[src/rtl/crc64_pkg.sv]
// crc64_pkg: shared constants and state type for the CRC-64 link agent
package crc64_pkg;

   localparam logic [63:0] CRC64_POLY    = 64'h42F0E1EBA9EA3693;
   localparam int          FRAME_BYTES   = 15;
   localparam int          PAYLOAD_BYTES = 7;
   localparam logic [7:0]  STATUS_OK     = 8'h00;

   typedef enum logic [1:0] {
      IDLE,
      TX,
      RX,
      RESULT
   } state_t;

endpackage

[src/rtl/crc64_byte_update.sv]
// crc64_byte_update: one byte of CRC-64/ECMA-182, MSB-first, no reflection
module crc64_byte_update
   import crc64_pkg::*;
(
   input  logic [63:0] crc_in,
   input  logic [7:0]  byte_in,
   output logic [63:0] crc_out
);

   logic [63:0] c;

   // eight unrolled shift/xor steps with the byte folded into the top bits
   always_comb begin
      c = crc_in ^ {byte_in, 56'h0};
      for (int i = 0; i < 8; i++)
         c = c[63] ? ({c[62:0], 1'b0} ^ CRC64_POLY) : {c[62:0], 1'b0};
      crc_out = c;
   end

endmodule

[src/rtl/crc64_link_agent.sv]
// crc64_link_agent: sends a command frame with CRC-64 and checks the response frame
module crc64_link_agent
   import crc64_pkg::*;
#(
   parameter int         TIMEOUT_CYCLES = 1024,
   parameter logic [7:0] HEADER_BYTE    = 8'h11
) (
   input  logic        clk,
   input  logic        rst_n,
   input  logic        valid_a,
   input  logic [55:0] data_a,
   input  logic        select_signal,
   output logic        tx_valid,
   output logic [7:0]  tx_data,
   input  logic        tx_ready,
   input  logic        rx_valid,
   input  logic [7:0]  rx_data,
   output logic        o_pass,
   output logic        o_fail,
   output logic        o_false,
   output logic        busy
);

   localparam int TW = $clog2(TIMEOUT_CYCLES + 1);

   state_t        state, state_nxt;
   logic          prev_valid;
   logic          accept;
   logic          hs;
   logic          last_byte;
   logic          payload_phase;
   logic          timeout_hit;
   logic          bad;
   logic          hdr_bad;
   logic          to_flag;
   logic [55:0]   data_r;
   logic [63:0]   crc, crc_next;
   logic [7:0]    crc_byte;
   logic [7:0]    status;
   logic [3:0]    cnt;
   logic [TW-1:0] timer, timer_inc;

   assign accept        = (state == IDLE) && valid_a && !prev_valid && !select_signal;
   assign hs            = tx_valid && tx_ready;
   assign last_byte     = cnt == 4'(FRAME_BYTES - 1);
   assign payload_phase = cnt < 4'(PAYLOAD_BYTES);
   assign timer_inc     = timer + TW'(1);
   assign timeout_hit   = !rx_valid && (timer_inc == TW'(TIMEOUT_CYCLES));
   // the single CRC engine sees the outgoing payload byte in TX and the incoming byte otherwise
   assign crc_byte      = (state == TX) ? data_r[55:48] : rx_data;

   crc64_byte_update u_crc (
      .crc_in (crc),
      .byte_in(crc_byte),
      .crc_out(crc_next)
   );

   // state register
   always_ff @(posedge clk or negedge rst_n) begin
      if (!rst_n)
         state <= IDLE;
      else
         state <= state_nxt;
   end

   // next-state logic
   always_comb begin
      state_nxt = state;
      case (state)
         IDLE:    state_nxt = accept ? TX : IDLE;
         TX:      state_nxt = (hs && last_byte) ? RX : TX;
         RX:      state_nxt = ((rx_valid && last_byte) || timeout_hit) ? RESULT : RX;
         RESULT:  state_nxt = IDLE;
         default: state_nxt = IDLE;
      endcase
   end

   // datapath: command latch, CRC accumulation/shift-out, byte counter, timer and response flags
   always_ff @(posedge clk or negedge rst_n) begin
      if (!rst_n) begin
         prev_valid <= 1'b0;
         data_r     <= '0;
         crc        <= '0;
         cnt        <= '0;
         timer      <= '0;
         hdr_bad    <= 1'b0;
         to_flag    <= 1'b0;
         status     <= '0;
      end else begin
         prev_valid <= valid_a;
         if (accept) begin
            data_r  <= data_a;
            crc     <= '0;
            cnt     <= '0;
            timer   <= '0;
            hdr_bad <= 1'b0;
            to_flag <= 1'b0;
            status  <= '0;
         end else if (state == TX && hs) begin
            cnt   <= last_byte ? 4'd0 : cnt + 4'd1;
            timer <= '0;
            if (payload_phase) begin
               data_r <= data_r << 8;
               crc    <= crc_next;
            end else begin
               crc <= last_byte ? 64'h0 : crc << 8;
            end
         end else if (state == RX) begin
            if (rx_valid) begin
               crc   <= crc_next;
               cnt   <= cnt + 4'd1;
               timer <= '0;
               if (cnt == 4'd0)
                  hdr_bad <= rx_data != HEADER_BYTE;
               if (cnt == 4'd1)
                  status <= rx_data;
            end else begin
               timer <= timer_inc;
               if (timeout_hit)
                  to_flag <= 1'b1;
            end
         end
      end
   end

   // outputs: TX byte mux and the one-hot verdict during RESULT
   always_comb begin
      busy     = state != IDLE;
      tx_valid = state == TX;
      tx_data  = !tx_valid ? 8'h00 : payload_phase ? data_r[55:48] : crc[63:56];
      bad      = to_flag || (crc != 64'h0) || hdr_bad;
      o_false  = (state == RESULT) && bad;
      o_fail   = (state == RESULT) && !bad && (status != STATUS_OK);
      o_pass   = (state == RESULT) && !bad && (status == STATUS_OK);
   end

endmodule

[config.mk]
export PLATFORM = asap7
export DESIGN_NAME = crc64_link_agent
export DESIGN_NICKNAME = d
export VERILOG_FILES = /design/src/rtl/crc64_pkg.sv /design/src/rtl/crc64_byte_update.sv /design/src/rtl/crc64_link_agent.sv
export SDC_FILE = /design/constraint.sdc
export NUM_CORES = 1
export LEC_CHECK = 0
export ABC_AREA = 1
export BUFFER_PORTS_ARGS = -buffer_cell BUFx4_ASAP7_75t_R
export CAP_MARGIN = 20
export CORE_MARGIN = 1.2
export CORE_UTILIZATION = 35
export CORNER = TC
export DETAILED_ROUTE_END_ITERATION = 10
export PLACE_DENSITY_LB_ADDON = 0.08
export SLEW_MARGIN = 20
export SYNTH_ARGS = -nofsm -noshare
export SYNTH_HDL_FRONTEND = slang
export SYNTH_SLANG_ARGS = --single-unit
[constraint.sdc]
# times in ps, capacitances in fF
create_clock -name clk -period 630 [get_ports clk]
set_input_delay 126 -clock clk [delete_from_list [all_inputs] [get_ports clk]]
set_output_delay 126 -clock clk [all_outputs]
set_load 10 [all_outputs]
==> flow_summary.toml, run 1 <==
[cts]
tritoncts = "built"
worst_skew_pair.late_latency_ps = 92
cts-buffers-inserted = 17
cts_setup_buffers = 0
cts-htree-levels = 4
cts_root_buffer = "BUFx4_ASAP7_75t_R"
ctsHoldBuffers = 0
clock_tree.buffer_depth = 2
cts.clk_slew.worst_paths_ps = 16
post_cts.resized_instances = 0
clock_sinks = 148

[worst_setup_path]
arrival_ps = 617
worst_setup_path_end_kind = "flip-flop"
worst-endpoint-required_ps = 699
setup.worst_path.start_class = "flip-flop"
criticalPathCategory = "flip-flop to flip-flop"
worst-path-max-fanout = 16

[final_layout]
fillerInstances = 2205
finalNonFillerCells = 1443
fin_util = 0.407
flow.area_growth_from_synthesis_pct = 13.7
num-nets-final = 1349
drive_above_1_share = 0.280
antenna-diode-count = 0

[drt]
detail_route.wl_per_cell_um = 2.73
detail_route.iter0.violations = 224
drcViolationCount = 0
first_pass_iteration_count_of_the_detailed_router = 4
vias = 10682
ant_nets = 0
viasPerCell = 7.40
drt_wl_total_um = 3950

[floorplanning]
num_rows = 76
boundaryPins = 83
fp.dieW_um = 23.3
die_outline_area_um2 = 542
start_util = 0.358
die_h_um = 23.3
design.core.area_um2 = 427

[timing]
final_min_period_over_clock_period = 0.870
setup_tns_ps = 0
final-setup-viol-count = 0
grt_setup_unrepaired = "false"
worst_slew_margin_rel = 0.329
finalHoldViolCount = 0
worst_clock_skew_ps = 6.71
clock.fmax_ghz = 1.83
number_of_max_slew_violations_in_the_final_report = 0
final_period_minus_worst_setup_slack_ps = 548
max_slew.worst_pin.slew_ps = 215
setup_ws_ps = 82.1

[global_route]
grt_pass1_wl_um = 5780
grt_max_degree = 95
first_global_vias = 9446
busiest_layer = "M2"
grt_use_total = 0.0898
grt_util_m3 = 0.162
grtUsagem2 = 0.223
grt.overflow.total = 0
m4_usage = 0.0318

[synthesis]
syn-cell-area_um2 = 153
synth-seq-area-share = 0.368
postSynthRegisterBits = 148
ys.flop_type = "DFFASRHQNx1_ASAP7_75t_R"
ys_warn_count = 1
synthCells = 1077
yosysUniqueCellTypes = 42
synthesis.area_per_instance_um2 = 0.142
synth_async_sr_flop_share = 1.00

[hold_path]
min-delay-path-class = "input port to flip-flop"

[placement]
dp_hpwl_um = 2860
io_port_bufs = 82
placedCellCount = 1411
dpl_worst_slack_ps = 91.2
final_weighted_congestion_of_routability_driven_global_placement = 0.563

[outcome]
status = "finished, final reports clean"

[run]
drv.max_cap_violation_count = 0
## cell type report
| type | instances | area [um2] | share of cell area |
|---|---|---|---|
| repair buffers | 97 | 10.4 | 0.0598 |
| tie cells | 148 | 6.47 | 0.0373 |
| clock buffers | 21 | 4.13 | 0.0238 |
| clock inverters | 10 | 0.875 | 0.00504 |
| inverters | 135 | 6.20 | 0.0357 |
| flip-flops and latches | 148 | 56.1 | 0.323 |
| multi-input cells | 732 | 85.0 | 0.490 |
| well taps | 152 | 4.43 | 0.0255 |
## cell usage in the layout (no fill, tap or decap), types with 17 or more instances in the layout
master	n
AOI21x1_ASAP7_75t_R	45
AO21x1_ASAP7_75t_R	75
DFFASRHQNx1_ASAP7_75t_R	148
NAND2x1_ASAP7_75t_R	93
OAI21x1_ASAP7_75t_R	42
NOR2x1_ASAP7_75t_R	80
XOR2x2_ASAP7_75t_R	126
INVx1_ASAP7_75t_R	127
OA21x2_ASAP7_75t_R	64
BUFx10_ASAP7_75t_R	19
AOI22x1_ASAP7_75t_R	17
TIEHIx1_ASAP7_75t_R	148
AND3x1_ASAP7_75t_R	30
BUFx4_ASAP7_75t_R	83
OAI22x1_ASAP7_75t_R	18
AO22x1_ASAP7_75t_R	29
## routing by layer
layer / vias up / wire (um) / part of all wire
M2: 6268 / 1750 / 0.44
M5: 0 / 107 / 0.027
M3: 493 / 1790 / 0.45
M7: - / 0 / 0
M1: 3845 / - / -
M6: 0 / 0 / 0
M4: 76 / 294 / 0.075
## state kept, by name (all words and copies together) (netlist names)
name        flops
crc            64
to_flag         1
data_r         56
hdr_bad         1
prev_valid      1
state           2
status          8
cnt             4
timer          11
## path summary, 6_finish.rpt
kind	slack, ps	cells after the start	to	from
worst max-delay path	82	14	crc[32]	state[0]
worst min-delay path	43	1	prev_valid	valid_a
worst max register to register	82	14	crc[32]	state[0]
worst min register to register	58	1	timer[1]	timer[1]
max in group asynchronous	403	2	crc[43]	rst_n
min in group asynchronous	53	1	data_r[4]	rst_n
## metrics by stage
stage / instance area [um2] / hold WS (ps)
2_1_floorplan: 159 / 55.5
3_3_place_gp: 168 / 59.7
3_5_place_dp: 168 / 59.3
4_1_cts: 173 / 38.9
5_1_grt: 174 / 32.2
6_report: 174 / 42.8
## kinds of logic (layout without fill, tap and decap cells)
logic type | count (synthesis) | in the layout | share of synthesized area
other cells | 1 | 148 | 0.000287
buf+inv | 196 | 263 | 0.0752
xor+xnor | 135 | 135 | 0.142
simple gates | 268 | 268 | 0.168
flops | 148 | 148 | 0.368
compound gates | 329 | 329 | 0.246
## critical path: stages (launching register included)
cell	delay, ps
DFFASRHQNx1_ASAP7_75t_R	112
INVx8_ASAP7_75t_R	29
NAND2x2_ASAP7_75t_R	34
NOR2x1_ASAP7_75t_R	26
OAI21x1_ASAP7_75t_R	17
INVx1_ASAP7_75t_R	16
NOR2x2_ASAP7_75t_R	29
INVx2_ASAP7_75t_R	18
AOI21x1_ASAP7_75t_R	28
OAI21x1_ASAP7_75t_R	19
NAND2x2_ASAP7_75t_R	50
INVx1_ASAP7_75t_R	56
XOR2x2_ASAP7_75t_R	50
AOI22x1_ASAP7_75t_R	11
OAI21x1_ASAP7_75t_R	16
## Yosys cell counts, drive strengths merged, types with 6 or more instances
cell type,n,area (um2)
NOR2,90,8.46
AND2,11,0.962
XOR2,131,21.1
NAND2,96,8.57
AOI211,9,1.57
AND5,6,0.700
BUF,61,5.29
AO22,29,3.81
OAI21,42,4.90
DFFASRHQN,148,56.1
NAND3,11,1.76
AOI21,45,5.25
AND3,30,2.62
AO32,15,1.75
OA21,64,6.53
INV,135,6.18
OAI22,18,2.62
AND4,15,1.53
AO21,77,6.77
AO221,7,1.02
AOI22,17,2.48
Power of run 1 is not shown: default switching activity piles up to over one toggle a cycle in this logic, so the estimate is an artifact.
==> inputs of run 2 (changes only) <==
--- a/config.mk
+++ b/config.mk
@@ -13,6 +13,7 @@
 export CORNER = TC
 export DETAILED_ROUTE_END_ITERATION = 10
 export PLACE_DENSITY_LB_ADDON = 0.08
+export RECOVER_POWER = 100
 export SLEW_MARGIN = 20
 export SYNTH_ARGS = -nofsm -noshare
 export SYNTH_HDL_FRONTEND = slang
==> flow_summary.toml, run 2 (synthesis gave the netlist of run 1 again) <==
[worst_setup_path]
crit_chain = "NOR2x1 > NOR2x1 > NOR3x1 > NOR2x1 > INVx4 > AOI21x1 > OAI21x1 > NAND2x2 > XOR2x2 > AOI21x1 > AOI21x1 > OAI21x1"
cpPeakStageDelay_ps = 108
critical_path.n_buffers_inverters = 1
setup.worst_path.start_class = "flip-flop"
critical_path.slowest_cell = "DFFASRHQNx1_ASAP7_75t_R"
worst-path-max-fanout = 13
arrival_ps = 651
criticalPathCategory = "flip-flop to flip-flop"
worst_setup_path_end_kind = "flip-flop"
worst-endpoint-required_ps = 699
critical_path.top_delay_family = "simple AND/OR/NAND/NOR gates"

[run]
drv.max_cap_violation_count = 0

[final_layout]
largest_register_ffs = 64
flow.area_growth_from_synthesis_pct = 12.9
fillerInstances = 2219
registers.top_by_ff_count = "crc"
multi_input_area_um2 = 84.7
antenna-diode-count = 0
num-nets-final = 1349
layout.cells.most_common_list = "DFFASRHQNx1_ASAP7_75t_R, TIEHIx1_ASAP7_75t_R, INVx1_ASAP7_75t_R"
drive_above_1_share = 0.276
seqCellArea_um2 = 56.1
registers_with_the_highest_flip_flop_counts = "crc (64), data_r (56), timer (11)"

[drt]
ant_nets = 0
drt_wl_total_um = 3950
drcViolationCount = 0
detail_route.iter0.violations = 205
detail_route.wl_per_cell_um = 2.74
viasPerCell = 7.40
first_pass_iteration_count_of_the_detailed_router = 4
vias = 10680

[cts]
worst_skew_pair.late_latency_ps = 92
cts.clk_slew.worst_paths_ps = 16
cts-htree-levels = 4
ctsHoldBuffers = 0
clock_tree.buffer_depth = 2
post_cts.resized_instances = 0
tritoncts = "built"
cts-buffers-inserted = 17
clock_sinks = 148
cts_setup_buffers = 0
cts_root_buffer = "BUFx4_ASAP7_75t_R"

[timing]
final_min_period_over_clock_period = 0.925
number_of_max_slew_violations_in_the_final_report = 151
finalHoldViolCount = 0
final_period_minus_worst_setup_slack_ps = 583
setup_tns_ps = 0
clock.fmax_ghz = 1.72
max_slew.worst_pin.slew_ps = 390
worst_clock_skew_ps = 6.57
worst_slew_margin_rel = -0.218
grt_setup_unrepaired = "false"
final-setup-viol-count = 0

[outcome]
violated_checks = "max-slew violations"
status = "complete, but fails checks"

[floorplanning]
boundaryPins = 83
start_util = 0.358
num_rows = 76
design.core.area_um2 = 427
die_outline_area_um2 = 542
fp.dieW_um = 23.3
die_h_um = 23.3

[hold_path]
min-delay-path-class = "input port to flip-flop"

[global_route]
grt.overflow.total = 0
first_global_vias = 9446
grt_pass1_wl_um = 5780
grt_use_total = 0.0898
grt_max_degree = 95

[placement]
io_port_bufs = 82
final_weighted_congestion_of_routability_driven_global_placement = 0.563
dp_hpwl_um = 2860
[run 2: cell types whose count changed in the layout (fill, tap and decap cells not counted)]
| cell | delta |
|---|---|
| BUFx10_ASAP7_75t_R | -1 |
| BUFx2_ASAP7_75t_R | +22 |
| BUFx24_ASAP7_75t_R | -1 |
| BUFx3_ASAP7_75t_R | -5 |
| BUFx4_ASAP7_75t_R | -13 |
| BUFx6f_ASAP7_75t_R | -2 |
| INVx1_ASAP7_75t_R | +1 |
| INVx2_ASAP7_75t_R | -1 |
| NAND2x1_ASAP7_75t_R | +1 |
| NAND2x2_ASAP7_75t_R | -1 |
| NOR2x1_ASAP7_75t_R | +3 |
| NOR2x2_ASAP7_75t_R | -3 |
[run 2: final timing paths]
| check | slack (ps) | cells past startpoint | endpoint | startpoint |
|---|---|---|---|---|
| max in group asynchronous | 246 | 2 | crc[45] | rst_n |
| hold / removal | 43 | 1 | prev_valid | valid_a |
| setup / recovery | 47 | 12 | crc[46] | state[0] |
| hold reg to reg | 58 | 1 | timer[1] | timer[1] |
| min in group asynchronous | 90 | 1 | data_r[4] | rst_n |
| setup reg to reg | 47 | 12 | crc[46] | state[0] |
[run 2: metal layers]
layer,global-route usage,wire length [um]
M7,0,0
M3,0.162,1800
M2,0.223,1750
M5,0.0262,109
M4,0.0318,288
M6,0,0
[run 2: through the flow]
| stage | utilization | setup slack, ps | instances | hold slack, ps | cell area [um2] |
|---|---|---|---|---|---|
| 3_5_place_dp | 0.394 | 91.2 | 1411 | 59.3 | 168 |
| 5_1_grt | 0.404 | 31.5 | 1443 | 32.2 | 172 |
| 4_1_cts | 0.406 | 86.8 | 1442 | 38.9 | 173 |
| 3_3_place_gp | 0.394 | 101 | 1411 | 59.7 | 168 |
| 6_report | 0.404 | 47.2 | 1443 | 43.1 | 172 |
| 2_1_floorplan | - | 190 | 1224 | 55.5 | 159 |
[run 2: final cells by class]
| class | count | area share |
|---|---|---|
| Multi-Input combinational cell | 732 | 0.492 |
| Sequential cell | 148 | 0.326 |
| Timing Repair Buffer | 97 | 0.0539 |
| Tie cell | 148 | 0.0376 |
| Inverter | 135 | 0.0359 |
| Tap cell | 152 | 0.0257 |
| Clock buffer | 21 | 0.0240 |
| Clock inverter | 10 | 0.00508 |
Power of run 2 is left out for the same reason.
==> inputs of run 3 (changes only) <==
--- a/config.mk
+++ b/config.mk
@@ -12,7 +12,7 @@
 export CORE_UTILIZATION = 35
 export CORNER = TC
 export DETAILED_ROUTE_END_ITERATION = 10
-export PLACE_DENSITY_LB_ADDON = 0.08
+export PLACE_DENSITY = 0.62
 export RECOVER_POWER = 100
 export SLEW_MARGIN = 20
 export SYNTH_ARGS = -nofsm -noshare
==> flow_summary.toml, run 3 (synthesis gave the netlist of run 1 again) <==
[floorplanning]
start_util = 0.358
die_outline_area_um2 = 542
boundaryPins = 83
num_rows = 76
design.core.area_um2 = 427
fp.dieW_um = 23.3
die_h_um = 23.3

[drt]
viasPerCell = 7.38
detail_route.iter0.violations = 167
vias = 10643
ant_nets = 0
drt_wl_total_um = 3560
wl_m3_um = 1760
drcViolationCount = 0
first_pass_iteration_count_of_the_detailed_router = 2
wl_m4_um = 296
wl_m2_um = 1390
detail_route.wl_per_cell_um = 2.46

[worst_setup_path]
critical_path.top_delay_family = "simple AND/OR/NAND/NOR gates"
critical_path.n_buffers_inverters = 3
path_depth = 14
arrival_ps = 635
crit_chain = "INVx1 > NAND2x2 > NOR2x2 > OAI21x1 > INVx1 > NOR2x2 > INVx4 > AOI21x1 > OAI21x1 > NAND2x1 > XOR2x2 > AOI21x1 > AOI21x1 > OAI21x1"
r2r.worst_path.cells = 14
cpPeakStageDelay_ps = 85
criticalPathCategory = "flip-flop to flip-flop"
worst-path-max-fanout = 10
critical_path.slowest_cell = "DFFASRHQNx1_ASAP7_75t_R"
worst_setup_path_end_kind = "flip-flop"
worst-endpoint-required_ps = 695
setup.worst_path.start_class = "flip-flop"

[cts]
clock_tree.buffer_depth = 2
post_cts.resized_instances = 0
clock_sinks = 148
cts_setup_buffers = 0
cts.clk_slew.worst_paths_ps = 17
ctsHoldBuffers = 0
cts-htree-levels = 4
cts_root_buffer = "BUFx4_ASAP7_75t_R"
tritoncts = "built"
cts-buffers-inserted = 17
worst_skew_pair.late_latency_ps = 89

[final_layout]
fin_util = 0.406
drive_above_1_share = 0.277
flow.area_growth_from_synthesis_pct = 13.5
antenna-diode-count = 0
largest_register_ffs = 64
multi_input_area_um2 = 84.9
fillerInstances = 2077
num-nets-final = 1348
registers_with_the_highest_flip_flop_counts = "crc (64), data_r (56), timer (11)"
layout.cells.most_common_list = "DFFASRHQNx1_ASAP7_75t_R, TIEHIx1_ASAP7_75t_R, INVx1_ASAP7_75t_R"
seqCellArea_um2 = 56.1
registers.top_by_ff_count = "crc"

[outcome]
violated_checks = "max-slew violations"
status = "complete, but fails checks"

[timing]
final_min_period_over_clock_period = 0.904
max_slew.worst_pin.slew_ps = 365
number_of_max_slew_violations_in_the_final_report = 77
clock.fmax_ghz = 1.76
setup_tns_ps = 0
final-setup-viol-count = 0
worst_clock_skew_ps = 6.03
finalHoldViolCount = 0
worst_slew_margin_rel = -0.140
final_period_minus_worst_setup_slack_ps = 570
grt_setup_unrepaired = "false"

[run]
drv.max_cap_violation_count = 0

[placement]
final_weighted_congestion_of_routability_driven_global_placement = 0.566
io_port_bufs = 82
dp_hpwl_um = 2640

[hold_path]
min-delay-path-class = "input port to flip-flop"
hold_depth = 1

[global_route]
grt.overflow.total = 0
grt_use_total = 0.0806
grt_max_degree = 95
first_global_vias = 9456
grt_pass1_wl_um = 5390
==> run 3: cell type report <==
class / count / share of cell area
tap: 152 / 0.0256
inverter: 135 / 0.0351
timing repair buffer: 96 / 0.0528
sequential: 148 / 0.324
multi-input combinational: 732 / 0.490
clock inverter: 13 / 0.0141
clock buffer: 19 / 0.0216
tie: 148 / 0.0374
==> run 3: per-layer routing <==
layer / global-route usage / up-vias / part of all wire
M5: 0.0241 / 0 / 0.032
M1: - / 3844 / -
M2: 0.192 / 6104 / 0.39
M6: 0 / 0 / 0
M7: 0 / - / 0
M4: 0.0215 / 96 / 0.083
M3: 0.158 / 599 / 0.49
==> run 3: final timing paths <==
| kind | start | end | slack, ps |
|---|---|---|---|
| setup / recovery | state[0] | crc[46] | 60 |
| hold / removal | valid_a | prev_valid | 48 |
| setup reg to reg | state[0] | crc[46] | 60 |
| hold reg to reg | to_flag | to_flag | 58 |
| max in group asynchronous | rst_n | data_r[9] | 313 |
| min in group asynchronous | rst_n | crc[15] | 64 |
==> run 3: worst register-to-register path, stage by stage, from the launching register on <==
cell and delay (ps):
DFFASRHQNx1_ASAP7_75t_R 85, INVx1_ASAP7_75t_R 71, NAND2x2_ASAP7_75t_R 53, NOR2x2_ASAP7_75t_R 23, OAI21x1_ASAP7_75t_R 16, INVx1_ASAP7_75t_R 15, NOR2x2_ASAP7_75t_R 36, INVx4_ASAP7_75t_R 26
AOI21x1_ASAP7_75t_R 28, OAI21x1_ASAP7_75t_R 26, NAND2x1_ASAP7_75t_R 72, XOR2x2_ASAP7_75t_R 53, AOI21x1_ASAP7_75t_R 17, AOI21x1_ASAP7_75t_R 13, OAI21x1_ASAP7_75t_R 13
==> run 3: per-stage QoR <==
stage / cells / setup WS, ps / area, um2 / hold WS, ps
final: 1443 / 60.3 / 173 / 47.6
after global routing: 1443 / 39.2 / 173 / 39.0
after CTS: 1443 / 91.8 / 174 / 37.7
after detailed placement: 1411 / 107 / 168 / 58.7
after global placement: 1411 / 115 / 168 / 58.4
after floorplan: 1224 / 190 / 159 / 55.5
Power of run 3 is left out for the same reason.
